### src/rtl/random_choose_n_pkg.sv
// Shared types and constants for the weighted random segment chooser.
package random_choose_pkg;

  typedef enum logic [2:0] {
    ST_IDLE  = 3'd0,
    ST_LOAD  = 3'd1,
    ST_DRAW  = 3'd2,
    ST_SCAN  = 3'd3,
    ST_VALID = 3'd4
  } state_t;

  localparam logic [31:0] LFSR_POLY_DEFAULT = 32'h8020_0003;

  // Segment index width; a single segment still needs one bit.
  function automatic int seg_w(input int n);
    return (n < 2) ? 1 : $clog2(n);
  endfunction

endpackage

### src/rtl/random_choose_n_lfsr.sv
// Galois LFSR, right-shifting. A zero seed is replaced by 1 so the
// register can never lock up in the all-zero state.
module lfsr_galois
  import random_choose_pkg::*;
#(
  parameter int                LFSR_W    = 32,
  parameter logic [LFSR_W-1:0] LFSR_POLY = LFSR_W'(LFSR_POLY_DEFAULT)
) (
  input  logic              clock,
  input  logic              reset,
  input  logic              enable,
  input  logic              load,
  input  logic [LFSR_W-1:0] seed,
  output logic [LFSR_W-1:0] value
);

  // Seed load wins over stepping; stepping only while enabled.
  always_ff @(posedge clock or negedge reset) begin
    if (!reset) begin
      value <= LFSR_W'(1);
    end else if (load) begin
      value <= (seed == '0) ? LFSR_W'(1) : seed;
    end else if (enable) begin
      value <= value[0] ? ((value >> 1) ^ LFSR_POLY) : (value >> 1);
    end
  end

endmodule

### src/rtl/random_choose_n.sv
// Weighted segment chooser: picks segment i with probability
// weight[i]/sum(weights), either from an LFSR fraction or from a
// cycling counter that hits every slot of the weight period exactly once.
//
// state | meaning
// ------+------------------------------------------------------------
// IDLE  | waiting for in_enable
// LOAD  | snapshot weights and their total
// DRAW  | pick draw value r in 0..total-1 (random or counter)
// SCAN  | walk segments, one per cycle, until r < running sum
// VALID | hold result until the consumer takes it
module random_choose_n
  import random_choose_pkg::*;
#(
  parameter int                NUM_SEG   = 4,
  parameter int                SEG_W     = seg_w(NUM_SEG),
  parameter int                WEIGHT_W  = 13,
  parameter int                TOT_W     = WEIGHT_W + SEG_W,
  parameter int                LFSR_W    = 32,
  parameter logic [LFSR_W-1:0] LFSR_POLY = LFSR_W'(LFSR_POLY_DEFAULT),
  parameter int                FRAC_W    = 16
) (
  input  logic                        in_clock,
  input  logic                        in_reset,
  input  logic                        in_enable,
  input  logic                        in_mode,
  input  logic                        in_seed_load,
  input  logic [LFSR_W-1:0]           in_seed,
  input  logic [NUM_SEG*WEIGHT_W-1:0] in_weights,
  input  logic                        in_ready,
  output logic                        out_valid,
  output logic [SEG_W-1:0]            out_segment_number,
  output logic                        out_none,
  output logic                        out_busy
);

  state_t state_q, state_d;

  logic [LFSR_W-1:0]   lfsr_value;
  logic [LFSR_W-1:0]   unused_lfsr;
  logic [WEIGHT_W-1:0] w_in   [NUM_SEG];
  logic [WEIGHT_W-1:0] w_snap [NUM_SEG];
  logic [TOT_W-1:0]    total_in, total_q;
  logic [TOT_W-1:0]    det_cnt, draw_r, acc_q, acc_n, rand_r;
  logic [SEG_W-1:0]    idx_q;
  logic [FRAC_W+TOT_W-1:0] prod;
  logic                scan_hit;

  lfsr_galois #(
    .LFSR_W    (LFSR_W),
    .LFSR_POLY (LFSR_POLY)
  ) u_lfsr (
    .clock  (in_clock),
    .reset  (in_reset),
    .enable (in_enable),
    .load   (in_seed_load),
    .seed   (in_seed),
    .value  (lfsr_value)
  );

  // Only the low FRAC_W bits feed the draw; the rest just keep the sequence long.
  assign unused_lfsr = lfsr_value;

  // Unpack the flat weight bus and form its total.
  always_comb begin
    total_in = '0;
    for (int i = 0; i < NUM_SEG; i++) begin
      w_in[i]  = in_weights[i*WEIGHT_W +: WEIGHT_W];
      total_in = total_in + TOT_W'(w_in[i]);
    end
  end

  // Random draw: scale the LFSR fraction onto 0..total-1.
  always_comb begin
    prod   = {{TOT_W{1'b0}}, lfsr_value[FRAC_W-1:0]} * {{FRAC_W{1'b0}}, total_q};
    rand_r = prod[FRAC_W +: TOT_W];
  end

  // Running sum for the segment under inspection; the last segment always
  // terminates the scan so a corrupted draw cannot hang the FSM.
  always_comb begin
    acc_n    = acc_q + TOT_W'(w_snap[idx_q]);
    scan_hit = (draw_r < acc_n) || (idx_q == SEG_W'(NUM_SEG - 1));
  end

  assign out_busy = (state_q != ST_IDLE);

  // State register.
  always_ff @(posedge in_clock or negedge in_reset) begin
    if (!in_reset) begin
      state_q <= ST_IDLE;
    end else begin
      state_q <= state_d;
    end
  end

  // Next-state logic; a result hand-off is honoured even while disabled.
  always_comb begin
    state_d = state_q;
    if (in_seed_load) begin
      state_d = ST_IDLE;
    end else begin
      case (state_q)
        ST_IDLE:  if (in_enable) state_d = ST_LOAD;
        ST_LOAD:  if (in_enable) state_d = (total_in == '0) ? ST_VALID : ST_DRAW;
        ST_DRAW:  if (in_enable) state_d = ST_SCAN;
        ST_SCAN:  if (in_enable && scan_hit) state_d = ST_VALID;
        ST_VALID: if (in_ready) state_d = in_enable ? ST_LOAD : ST_IDLE;
        default:  state_d = ST_IDLE;
      endcase
    end
  end

  // Datapath: snapshot, draw, scan and result registers.
  always_ff @(posedge in_clock or negedge in_reset) begin
    if (!in_reset) begin
      for (int i = 0; i < NUM_SEG; i++) w_snap[i] <= '0;
      total_q            <= '0;
      det_cnt            <= '0;
      draw_r             <= '0;
      acc_q              <= '0;
      idx_q              <= '0;
      out_valid          <= 1'b0;
      out_segment_number <= '0;
      out_none           <= 1'b0;
    end else if (in_seed_load) begin
      det_cnt   <= '0;
      out_valid <= 1'b0;
    end else begin
      case (state_q)
        ST_LOAD: begin
          if (in_enable) begin
            w_snap  <= w_in;
            total_q <= total_in;
            if (total_in == '0) begin
              out_valid          <= 1'b1;
              out_none           <= 1'b1;
              out_segment_number <= '0;
            end else begin
              out_none <= 1'b0;
            end
          end
        end
        ST_DRAW: begin
          if (in_enable) begin
            idx_q <= '0;
            acc_q <= '0;
            if (!in_mode) begin
              draw_r <= rand_r;
            end else if (det_cnt >= total_q) begin
              // Weights shrank below the counter: restart the period at slot 0.
              draw_r  <= '0;
              det_cnt <= (total_q == TOT_W'(1)) ? '0 : TOT_W'(1);
            end else begin
              draw_r  <= det_cnt;
              det_cnt <= (det_cnt + TOT_W'(1) == total_q) ? '0 : det_cnt + TOT_W'(1);
            end
          end
        end
        ST_SCAN: begin
          if (in_enable) begin
            if (scan_hit) begin
              out_segment_number <= idx_q;
              out_valid          <= 1'b1;
            end else begin
              idx_q <= idx_q + SEG_W'(1);
              acc_q <= acc_n;
            end
          end
        end
        ST_VALID: begin
          if (in_ready) out_valid <= 1'b0;
        end
        default: ;
      endcase
    end
  end

endmodule

### config.mk
export PLATFORM = asap7
export DESIGN_NAME = random_choose_n
export DESIGN_NICKNAME = d
export VERILOG_FILES = /design/src/rtl/random_choose_n_pkg.sv /design/src/rtl/random_choose_n_lfsr.sv /design/src/rtl/random_choose_n.sv
export SDC_FILE = /design/constraint.sdc
export NUM_CORES = 1
export LEC_CHECK = 0
export ABC_AREA = 1
export CAP_MARGIN = 20
export CORE_MARGIN = 1
export CORE_UTILIZATION = 60
export CORNER = TC
export DETAILED_ROUTE_END_ITERATION = 10
export DONT_BUFFER_PORTS = 1
export HOLD_SLACK_MARGIN = 15.0
export PLACE_DENSITY = 0.78
export RECOVER_POWER = 25
export SKIP_CTS_REPAIR_TIMING = 1
export SLEW_MARGIN = 20
export SYNTH_ARGS = -nofsm -noshare
export SYNTH_HDL_FRONTEND = slang
export SYNTH_SLANG_ARGS = --single-unit
export TNS_END_PERCENT = 1
### constraint.sdc
# times in ps, capacitances in fF
create_clock -name in_clock -period 1340 [get_ports in_clock]
set_clock_uncertainty 5 [all_clocks]
set_input_delay 268 -clock in_clock [delete_from_list [all_inputs] [get_ports in_clock]]
set_output_delay 268 -clock in_clock [all_outputs]
set_load 0.5 [all_outputs]
=== Word-level counts from Yosys, hierarchy flattened ===
Index checks and enable logic that the tools add are counted.

* Multipliers: 1
* Equal/unequal tests: 21
* Add/subtract/negate cells: 6
* Order comparisons: 3
* Bitwise gates (word level): 3
* Reduce and logical (&&, ||, !) cells: 19
* Mux-type cells: 46

{| class="wikitable"
|+ Operator list
! cell !! count
|-
| two-way mux 15 bit || 11
|-
| two-way mux 32 bit || 4
|-
| logical NOT 32 bit || 1
|-
| multiplier 16 x 15 -> 31 bit || 1
|-
| adder 15 x 13 -> 15 bit || 2
|-
| case mux 15 bit (2 select lines) || 1
|-
| binary-select mux 13 bit (select 2 bit) || 1
|-
| two-way mux 13 bit || 2
|-
| inequality test 3 bit (second input constant) || 8
|-
| two-way mux 3 bit || 7
|-
| adder 14 x 13 -> 15 bit || 1
|-
| adder 15 x 1 -> 15 bit (second input constant) || 1
|-
| equality test 15 x 1 -> 1 bit (second input constant) || 1
|-
| equality test 15 bit || 1
|-
| >= comparator 15 bit || 1
|-
| logical NOT 15 bit || 1
|-
| less-than comparator 15 bit || 1
|-
| case mux 3 bit (5 select lines) || 1
|-
| adder 13 x 13 -> 14 bit || 1
|-
| two-way mux 2 bit || 7
|-
| inequality test 2 bit (second input constant) || 6
|-
| AND reduction 6 bit || 2
|-
| AND reduction 5 bit || 2
|-
| nonzero test 2 bit || 5
|-
| other kinds (18) || 30
|}

* Register bits: 153
* Word-level logic and storage cells: 113
* Output and inout port bits: 5
* Input bits: 90

=== Logic depth before layout (Yosys ltp) ===
Gate-level depths: netlist of run 1.

* Word-level depth: 11
* Mapped depth: 28
* Depth with buffers taken out: 27

=== By module ===
Synthesis of run 1 repeated with hierarchy kept, for this count alone.

* Cell total of the unflattened synthesis: 2355
* Area, all modules: 271.757 um^2

{| class="wikitable"
|+ Modules (own cells, without submodules)
! module !! times used !! cells an instance !! area an instance (um^2) !! seq. area each (um^2)
|-
| random_choose_n || 1 || 2178 || 246.154 || 45.869
|-
| lfsr_galois || 1 || 177 || 25.602 || 12.131
|}

=== Worst setup path after synthesis of run 1 ===
No wires, ideal clock.

* Path kind: input -> register
* Start: input in_weights[1]
* End: register out_segment_number[0]
* Buffers on the path: 0
* Required time: 1306.8 ps
* Slack: 515.8 ps
* Setup time: 28.2 ps
* Stages: 20
* Arrival time: 791.1 ps
* Cell sequence: FAx1 -> FAx1 -> INVx1 -> OR3x1 -> OAI21x1 -> FAx1 -> OA21x2 -> OA21x2 -> NOR2x1 -> AND2x2 -> AOI21x1 -> NOR2x1 -> NOR2x1 -> XOR2x2 -> AND2x2 -> AOI21x1 -> NOR2x1 -> NAND3x1 -> NAND2x1 -> OAI21x1

* Cells in the longest elaborated chain, start to end: 6

{| class="wikitable"
|+ Ends and longest elaborated chain
! what !! RTL line !! RTL
|-
| start, declared || random_choose_n.sv:29 || <nowiki>input logic [NUM_SEG*WEIGHT_W-1:0] in_weights,</nowiki>
|-
| adder 13 x 13 -> 14 bit || random_choose_n.sv:69 || <nowiki>total_in = total_in + TOT_W'(w_in[i]);</nowiki>
|-
| adder 14 x 13 -> 15 bit || random_choose_n.sv:69 ||
|-
| adder 15 x 13 -> 15 bit || random_choose_n.sv:69 ||
|-
| logical NOT 15 bit || random_choose_n.sv:135 || <nowiki>if (total_in == '0) begin</nowiki>
|-
| inequality test 2 bit (no source line) || -- ||
|-
| AND reduction 6 bit (no source line) || -- ||
|-
| end signal, assigned || random_choose_n.sv:163 || <nowiki>out_segment_number <= idx_q;</nowiki>
|-
| end, declared || random_choose_n.sv:32 || <nowiki>output logic [SEG_W-1:0] out_segment_number,</nowiki>
|}

No other way between the ends.
A chain may end at the register's enable or synchronous reset.

=== Worst setup path after layout of run 1 ===
* Start: register idx_q[1]
* End: register acc_q[8]

* Cells in the longest elaborated chain, start to end: 9
* Elaborated cells on any way between the ends: 13
* Those cells by class: add/sub: 1; order compare: 1; eq/ne: 2; mux: 6; bitwise: 1; reduce/logical: 2

{| class="wikitable"
|+ Ends and longest elaborated chain
! what !! RTL line !! RTL
|-
| start, declared || random_choose_n.sv:45 || <nowiki>logic [SEG_W-1:0] idx_q;</nowiki>
|-
| start signal, assigned || random_choose_n.sv:166 || <nowiki>idx_q <= idx_q + SEG_W'(1);</nowiki>
|-
| inverter 2 -> 3 bit (not written as such) || random_choose_n.sv:82 || <nowiki>acc_n = acc_q + TOT_W'(w_snap[idx_q]);</nowiki>
|-
| binary-select mux 13 bit (select 2 bit) || random_choose_n.sv:82 ||
|-
| two-way mux 13 bit (not written as such) (2 in a row) || random_choose_n.sv:82 ||
|-
| adder 15 x 13 -> 15 bit || random_choose_n.sv:82 ||
|-
| less-than comparator 15 bit || random_choose_n.sv:83 || <nowiki>scan_hit = (draw_r < acc_n) || (idx_q == SEG_W'(NUM_SEG - 1));</nowiki>
|-
| logical OR 1 bit || random_choose_n.sv:83 ||
|-
| inequality test 2 bit (no source line) || -- ||
|-
| AND reduction 5 bit (no source line) || -- ||
|-
| end signal, assigned || random_choose_n.sv:167 || <nowiki>acc_q <= acc_n;</nowiki>
|-
| end, declared || random_choose_n.sv:44 || <nowiki>logic [TOT_W-1:0] det_cnt, draw_r, acc_q, acc_n, rand_r;</nowiki>
|}

Parallel ways exist; a longest one is shown, timed or not. The select of a mux whose other input is x is not followed.

==> results of run 1 <==
## path summary, 6_finish.rpt
path / startpoint / end / slack [ps] / depth (start not counted)
min: acc_q[8]$_DFFE_PN0P_ / acc_q[8]$_DFFE_PN0P_ / 55 / 1
max: idx_q[1]$_DFFE_PN0P_ / acc_q[8]$_DFFE_PN0P_ / 419 / 25
min in group asynchronous: in_reset / w_snap[17]$_DFFE_PN0P_ / 155 / 0
min reg2reg: acc_q[8]$_DFFE_PN0P_ / acc_q[8]$_DFFE_PN0P_ / 55 / 1
max in group asynchronous: in_reset / u_lfsr.value[0]$_DFFE_PN1P_ / 849 / 1
max reg2reg: idx_q[1]$_DFFE_PN0P_ / acc_q[8]$_DFFE_PN0P_ / 419 / 25
## area by class of cell
cell class                 count  area [µm²]  share of cell area
multi-input combinational   1529         179               0.641
sequential                   153        58.0               0.208
inverter                     542        23.8              0.0851
tie                          153        6.69              0.0240
tap                          156        4.55              0.0163
clock buffer                  20        3.92              0.0141
clock inverter                12        2.14             0.00768
timing repair buffer          13        1.18             0.00423
## through the flow
| step | utilization | instance area [µm²] | instances |
|---|---|---|---|
| 3_5_place_dp | 0.614 | 273 | 2545 |
| 5_1_grt | 0.627 | 279 | 2578 |
| 3_3_place_gp | 0.613 | 273 | 2544 |
| 4_1_cts | 0.627 | 279 | 2577 |
| 2_1_floorplan | - | 275 | 2479 |
| 6_report | 0.627 | 279 | 2578 |
## per-layer routing
metal | wire length [µm] | up-vias | part of all wire
M5 | 150 | 2 | 0.026
M6 | 0 | 0 | 0
M1 | - | 6641 | -
M4 | 953 | 148 | 0.16
M7 | 0 | - | 0
M2 | 1790 | 10500 | 0.31
M3 | 2930 | 1546 | 0.50
## cell usage after synthesis (all sizes together) (39+ instances only)
cell,n,area share
BUF,102,0.029
OAI21,88,0.038
AND3,52,0.017
DFFASRHQN,153,0.22
AND2,86,0.028
AO21,161,0.052
OA21,39,0.015
FA,208,0.16
XOR2,103,0.062
NAND2,142,0.046
AOI21,82,0.036
INV,542,0.088
NOR2,389,0.13
## flip-flops by register name (all words and copies together), names as in the netlist, 2 cells and up
signal,flops
acc_q,15
out_segment_number,2
u_lfsr.value,32
state_q,3
idx_q,2
det_cnt,15
w_snap,52
draw_r,15
total_q,15
## cells by family after synthesis
group / after synthesis / share of synthesized area
AOI/OAI and AO/OA: 464 / 0.189
DFF: 153 / 0.216
buffers and inverters: 644 / 0.118
adders and majority gates: 211 / 0.160
and+or+nand+nor: 731 / 0.243
xor gates and xnor gates: 123 / 0.0736
other: 1 / 0.000163
## critical path, stage by stage (launching register included)
cell and delay [ps]:
DFFASRHQNx1 56, BUFx3 46, INVx2 79, NOR3x1 45, NOR2x1 20, NAND2x1 23, FAx1 57, NOR2x1 26
INVx1 15, NAND2x1 11, AOI21x1 19, INVx1 22, FAx1 38, FAx1 40, FAx1 88, OAI22x1 30
INVx1 15, AOI21x1 15, OAI21x1 13, AOI21x1 19, NOR2x1 15, OAI21x1 20, NAND2x1 18, AOI21x1 57
NAND2x2 61, OAI22x1 23
## cell usage in the layout, fill, tap and decap left out, types with 4 or more instances in the layout
cell / n
XOR2x2: 101
AND5x1: 6
DFFASRHQNx1: 153
AO221x1: 7
OAI22x1: 21
AO22x1: 36
NOR2x1: 389
AND3x1: 52
BUFx3: 11
NAND3x1: 10
OR4x1: 6
FAx1: 208
AOI21x1: 82
OR2x2: 16
AND2x2: 86
AND4x1: 4
OA211x2: 7
OAI21x1: 88
NAND2x1: 141
AO32x1: 6
BUFx10: 17
AO21x1: 161
INVx1: 539
AOI22x1: 12
OA21x2: 39
TIEHIx1: 153
XNOR2x2: 20
OR3x1: 16
==> flow_metrics.py, run 1 <==
metrics = {
    "global_routing": {
        "grt_pass1_vias": 18100,
        "use_m4": 0.0511,
        "grt_use_m2": 0.304,
        "grt_use_m3": 0.274,
        "grt_max_degree": 154,
        "grt_pass1_wl_um": 9180,
        "grt_usage": 0.134,
        "grt.busiest_layer": "M2",
        "grt-ovfl-total": 0,
    },
    "placement": {
        "post-place-ws_ps": 426,
        "port_buffers": 0,
        "post-dp-hpwl_um": 4670,
        "routabilityCongestion": 0.598,
    },
    "critical_path": {
        "cp.required_ps": 1396,
        "worstPathMaxFanout": 21,
        "critPathArrivalTime_ps": 978,
        "path_class": "flop to flop",
        "cp-end-kind": "flop",
        "start_kind": "flop",
    },
    "finish": {
        "layout.nets": 2707,
        "nFillCells": 2345,
        "n_antenna_cell": 0,
        "drive_gt1_frac": 0.133,
        "area_growth_pct": 3.92,
    },
    "run": {
        "drv_cap": 0,
    },
    "timing": {
        "rsz0062_at_grt": "false",
        "slew_violations": 96,
        "tightest_slew_ps": 457,
        "fin_ws_ps": 419,
        "post-route-period-util": 0.688,
        "finalCriticalPeriod_ps": 921,
        "fmax_mhz": 1090,
        "hold_ws_ps": 54.9,
        "finalHoldViolations": 0,
        "setup_viol": 0,
        "tns_ps": 0,
        "timing.slew.headroom": -0.429,
    },
    "clocking": {
        "htreeDepth": 4,
        "clk_pin_slew_ps": 17,
        "cts.sinks": 153,
        "clk_path_buf_depth": 2,
        "root_buffer": "BUFx4",
        "clock_latency_ps": 90,
        "cts-buffers-inserted": 17,
        "cts_tree": "built",
    },
    "drt": {
        "drtAntennaViolNets": 0,
        "wl_per_cell_um": 2.26,
        "num_vias": 18900,
        "drc": 0,
        "drt_first_iter_violations": 487,
        "vias_per_cell": 7.32,
        "dr.pass1.iters": 4,
        "finalWirelength_um": 5820,
    },
    "floorplan": {
        "dieArea_um2": 536,
        "top_level_ports": 95,
        "die_w_um": 23.2,
        "rows": 78,
        "core_um2": 445,
        "start_util": 0.604,
        "die_y_um": 23.2,
    },
    "run_status": {
        "violations": "max-slew violations",
        "outcome": "complete, but fails checks",
    },
    "synthesis": {
        "syn_area_um2": 268,
        "synth-main-ff-cell": "DFFASRHQNx1",
        "ys_types": 39,
        "synth_cells": 2327,
        "synth_seq_area_share": 0.216,
        "synth-async-reset-ratio": 1.00,
        "synth-seq-cells": 153,
        "syn_avg_cell_area_um2": 0.115,
        "ys.warnings.count": 1,
    },
    "min_path": {
        "min_path_type": "flop to flop",
    },
}
Power of run 1 is left out: the tool's default activity adds up to more than one toggle a clock period on the data nets, which glitch-free logic cannot reach.
==> run 2, diff against run 1 <==
Settings changed: ABC_AREA 1 to 0.
Clock period 1340 ps to 950 ps, I/O delays scaled along.
==> flow_metrics.py, run 2 <==
metrics = {
    "placement": {
        "routabilityCongestion": 0.600,
        "port_buffers": 0,
        "post-dp-hpwl_um": 4430,
    },
    "drt": {
        "drt_first_iter_violations": 524,
        "wl_per_cell_um": 2.29,
        "dr.pass1.iters": 4,
        "drc": 0,
        "finalWirelength_um": 5610,
        "drtAntennaViolNets": 0,
        "num_vias": 18600,
        "vias_per_cell": 7.59,
    },
    "timing": {
        "timing.slew.headroom": -0.948,
        "finalCriticalPeriod_ps": 915,
        "tightest_slew_ps": 623,
        "setup_viol": 0,
        "rsz0062_at_grt": "false",
        "finalHoldViolations": 0,
        "fmax_mhz": 1090,
        "slew_violations": 118,
        "tns_ps": 0,
        "post-route-period-util": 0.963,
    },
    "clocking": {
        "clk_path_buf_depth": 2,
        "clock_latency_ps": 95,
        "clk_pin_slew_ps": 18,
        "cts_tree": "built",
        "cts.sinks": 153,
        "root_buffer": "BUFx4",
        "htreeDepth": 4,
        "cts-buffers-inserted": 17,
    },
    "synthesis": {
        "yosysMostFrequentCell": "INVx1",
        "synth_seq_area_share": 0.221,
        "synth-main-ff-cell": "DFFASRHQNx1",
        "synth-seq-cells": 153,
        "synth_cells": 2186,
        "synth-compound-area-share": 0.174,
        "yosysTopAreaCellShare": 0.221,
        "syn_avg_cell_area_um2": 0.120,
        "yosys.area.top_type": "DFFASRHQNx1",
        "ys.warnings.count": 1,
        "synth-simple-area-share": 0.224,
        "synth_comb_area_leader": "simple AND/OR/NAND/NOR gates",
        "ys_types": 48,
        "synth-xor-area-share": 0.0897,
        "ys_top_cells_by_area": "DFFASRHQNx1 22%, FAx1 16%, NOR2x1 9.2%",
        "yosys-top-cells-count": "441 x INVx1, 277 x NOR2x1, 208 x FAx1",
        "synth-async-reset-ratio": 1.00,
        "synth_fa_ha_area_frac": 0.180,
        "syn_area_um2": 263,
    },
    "min_path": {
        "hold_path_end": "draw_r[9]$_DFFE_PN0P_",
        "worstHoldStart": "draw_r[9]$_DFFE_PN0P_",
        "min_path_type": "flop to flop",
        "hold_path_depth": 1,
    },
    "finish": {
        "final_common_cell": "INVx1",
        "n_antenna_cell": 0,
        "area_growth_pct": 4.67,
        "drive_gt1_frac": 0.242,
        "layout.nets": 2578,
        "final_util": 0.634,
        "final_cell_mix": "441 x INVx1, 277 x NOR2x1, 208 x FAx1, 153 x DFFASRHQNx1, 153 x TIEHIx1",
        "largest_reg_flops": 52,
        "top_regs": "w_snap: 52 flops, u_lfsr.value: 32 flops",
        "top_register": "w_snap",
    },
    "global_routing": {
        "grt_pass1_vias": 17400,
        "grt_usage": 0.131,
        "grt-ovfl-total": 0,
        "grt_max_degree": 154,
        "grt_pass1_wl_um": 8950,
    },
    "critical_path": {
        "rrSetupSlack_ps": 35,
        "critPathArrivalTime_ps": 978,
        "path_class": "flop to flop",
        "ff2ff_path_depth": 22,
        "cp.required_ps": 1013,
        "start_kind": "flop",
        "worstPathMaxFanout": 7,
        "regToRegEndpoint": "draw_r[5]$_DFFE_PN0P_",
        "r2r_start": "total_q[5]$_DFFE_PN0P_",
        "cp-end-kind": "flop",
    },
    "floorplan": {
        "rows": 77,
        "start_util": 0.605,
        "die_y_um": 22.9,
        "dieArea_um2": 526,
        "top_level_ports": 95,
        "die_w_um": 22.9,
        "core_um2": 434,
    },
    "run_status": {
        "violations": "max-capacitance violations, max-slew violations",
        "outcome": "complete, but fails checks",
    },
    "run": {
        "drv_cap": 1,
    },
}
==> run 2: changes by cell type after synthesis, sizes merged, moves of 56 or more <==
cell   change
NOR2     -111
INV       -99
XNOR2     +81
OA211     +70
OAI21     -70
AOI21     -62
XOR2      -57
OR2       +56
==> run 2: cell type report <==
class	instances	area [µm²]
fill	2189	159
clock inverter	14	2.25
multi-input combinational	1460	176
tap	154	4.49
tie	153	6.69
timing repair buffer	52	5.12
inverter	443	19.4
sequential	153	58.0
clock buffer	18	3.57
==> run 2: stage by stage <==
step | area [µm²] | hold slack, ps | setup WS, ps | instances
after detailed placement | 269 | 60.5 | 51.8 | 2414
final | 275 | 59.6 | 35.3 | 2447
after global routing | 275 | 59.9 | 9.07 | 2447
after global placement | 269 | 59.5 | 68.0 | 2414
after CTS | 275 | 60.1 | 43.8 | 2446
after floorplan | 270 | 52.3 | 80.3 | 2338
==> run 2: worst max-delay path by stage <==
stage / start / endpoint / cells after the start
floorplan: total_q[10]$_DFFE_PN0P_ / draw_r[11]$_DFFE_PN0P_ / 26
global placement: idx_q[1]$_DFFE_PN0P_ / acc_q[11]$_DFFE_PN0P_ / 25
detailed placement: total_q[5]$_DFFE_PN0P_ / draw_r[5]$_DFFE_PN0P_ / 22
CTS: total_q[5]$_DFFE_PN0P_ / draw_r[5]$_DFFE_PN0P_ / 22
global route: total_q[5]$_DFFE_PN0P_ / draw_r[5]$_DFFE_PN0P_ / 22
finish: total_q[5]$_DFFE_PN0P_ / draw_r[5]$_DFFE_PN0P_ / 22
==> run 2: routing by layer <==
layer	vias up	part of all wire	global-route usage	wire length (µm)
M3	1498	0.50	0.267	2830
M4	133	0.14	0.0445	803
M2	10400	0.32	0.300	1780
M7	-	0.00036	0	2
M6	4	0	0	0
M1	6486	-	-	-
M5	4	0.034	0.0330	190
==> run 2: kinds of logic (layout without fill, tap and decap cells) <==
group | count (synthesis) | count (layout)
flops | 153 | 153
xor+xnor | 147 | 147
compound gates | 410 | 410
other cells | 1 | 153
simple gates | 657 | 657
buf+inv | 572 | 527
fa+ha+maj | 246 | 246
==> run 2: worst max-delay path, stage by stage, from the launching register on <==
cell and delay (ps):
DFFASRHQNx1 89, OR2x2 41, FAx1 68, FAx1 57, INVx1 23, FAx1 50, INVx1 24, FAx1 45
INVx1 20, FAx1 43, INVx1 19, FAx1 70, XOR2x2 49, NAND2x1 10, OR4x1 38, OR3x1 28
AO32x1 40, MAJx2 41, OAI21x1 26, AO21x1 26, XNOR2x2 36, OAI22x1 13, OA21x2 25
Power of run 2 is left out for the same reason.
==> run 3, diff against run 2 <==
Settings changed: GPL_TIMING_DRIVEN from default to 0.
==> flow_metrics.py, run 3 (synthesis gave the netlist of run 2 again) <==
metrics = {
    "run_status": {
        "outcome": "complete, but fails checks",
        "violations": "max-capacitance violations, max-slew violations",
    },
    "drt": {
        "vias_per_cell": 7.63,
        "finalWirelength_um": 5900,
        "drt_first_iter_violations": 376,
        "drtAntennaViolNets": 0,
        "dr.pass1.iters": 4,
        "wl_per_cell_um": 2.33,
        "num_vias": 19300,
        "drc": 0,
    },
    "critical_path": {
        "worstPathMaxFanout": 10,
        "rrSetupSlack_ps": 22,
        "r2r_start": "idx_q[1]$_DFFE_PN0P_",
        "crit_path_top_delay_cell": "DFFASRHQNx1",
        "crit_top_cell": "NAND2x1",
        "cp.required_ps": 1014,
        "start_kind": "flop",
        "ff2ff_path_depth": 28,
        "regToRegEndpoint": "acc_q[5]$_DFFE_PN0P_",
        "path_class": "flop to flop",
        "cp-end-kind": "flop",
        "cpPeakStageDelay_ps": 71,
        "critPathArrivalTime_ps": 992,
    },
    "clocking": {
        "cts-buffers-inserted": 17,
        "clk_pin_slew_ps": 20,
        "cts.sinks": 153,
        "clock_latency_ps": 90,
        "cts_tree": "built",
        "root_buffer": "BUFx4",
        "htreeDepth": 4,
        "clk_path_buf_depth": 2,
    },
    "timing": {
        "finalCriticalPeriod_ps": 928,
        "rsz0062_at_grt": "true",
        "finalHoldViolations": 0,
        "hold_ws_ps": 56.0,
        "post-route-period-util": 0.977,
        "slew_violations": 130,
        "fmax_mhz": 1080,
        "setup_viol": 0,
        "timing.slew.headroom": -0.953,
        "tightest_slew_ps": 625,
    },
    "finish": {
        "n_antenna_cell": 0,
        "multi_input_area_um2": 176,
        "largest_reg_flops": 52,
        "layout.nets": 2664,
        "top_regs": "w_snap: 52 flops, u_lfsr.value: 32 flops",
        "top_register": "w_snap",
        "seq_area_um2": 58.0,
        "final_common_cell": "INVx1",
        "final_cell_mix": "441 x INVx1, 277 x NOR2x1, 208 x FAx1, 153 x DFFASRHQNx1, 153 x TIEHIx1",
        "nFillCells": 2297,
        "drive_gt1_frac": 0.269,
        "area_growth_pct": 6.76,
    },
    "floorplan": {
        "dieArea_um2": 526,
        "top_level_ports": 95,
        "rows": 77,
        "start_util": 0.605,
        "core_um2": 434,
        "die_w_um": 22.9,
        "die_y_um": 22.9,
    },
    "global_routing": {
        "grt_usage": 0.137,
        "grt_pass1_wl_um": 9260,
        "grt_max_degree": 154,
        "grt-ovfl-total": 0,
        "grt_pass1_vias": 18000,
    },
    "min_path": {
        "min_path_type": "flop to flop",
        "hold_path_end": "draw_r[6]$_DFFE_PN0P_",
        "hold_path_depth": 1,
        "worstHoldStart": "draw_r[6]$_DFFE_PN0P_",
    },
    "run": {
        "drv_cap": 1,
    },
    "placement": {
        "port_buffers": 0,
        "routabilityCongestion": 0.629,
        "post-dp-hpwl_um": 4710,
    },
}
## run 3: routing by layer
metal  routed length, µm  global-route usage  vias up  part of all wire
M1                     -                   -     6657                 -
M2                  1860               0.319    10900              0.32
M3                  2950               0.277     1600              0.50
M4                   910              0.0434      145              0.15
M5                   169              0.0286        7             0.029
M6                     2                   0        4           0.00034
M7                     8             0.00160        -            0.0014
## run 3: worst max-delay path by stage
stage	from	endpoint	slack, ps	cells past startpoint
6_report	idx_q[1]$_DFFE_PN0P_	acc_q[5]$_DFFE_PN0P_	22	28
5_1_grt	total_q[7]$_DFFE_PN0P_	draw_r[5]$_DFFE_PN0P_	-8	25
4_1_cts	u_lfsr.value[3]$_DFFE_PN0P_	draw_r[5]$_DFFE_PN0P_	-24	22
3_5_place_dp	total_q[6]$_DFFE_PN0P_	draw_r[12]$_DFFE_PN0P_	-13	23
3_3_place_gp	u_lfsr.value[3]$_DFFE_PN0P_	draw_r[12]$_DFFE_PN0P_	-4	22
2_1_floorplan	total_q[10]$_DFFE_PN0P_	draw_r[11]$_DFFE_PN0P_	80	26
## run 3: critical path, delay by kind of cell (launching register included)
family	cells	cell delay [ps]
and+or+nand+nor	8	180
buffers and inverters	3	100
AOI/OAI and AO/OA	14	408
DFF	1	71
adders and majority gates	2	95
xor gates and xnor gates	1	39
## run 3: layout make-up
| type | instances | share of cell area |
|---|---|---|
| Tie cell | 153 | 0.0238 |
| Sequential cell | 153 | 0.207 |
| Clock inverter | 11 | 0.00535 |
| Tap cell | 154 | 0.0160 |
| Multi-Input combinational cell | 1460 | 0.626 |
| Clock buffer | 21 | 0.0130 |
| Timing Repair Buffer | 15 | 0.00462 |
| Inverter | 443 | 0.0691 |
| Buffer | 123 | 0.0355 |
## run 3: through the flow
step	TNS [ps]	utilization	cells	setup WS, ps	instance area, µm²
2_1_floorplan	0	-	2338	80.3	270
3_3_place_gp	-9.43	0.631	2492	-4.31	274
3_5_place_dp	-47.4	0.631	2492	-13.1	274
4_1_cts	-111	0.643	2524	-24.0	279
5_1_grt	-17.4	0.646	2533	-7.97	281
6_report	0	0.646	2533	22.0	281
Power of run 3 is left out for the same reason.
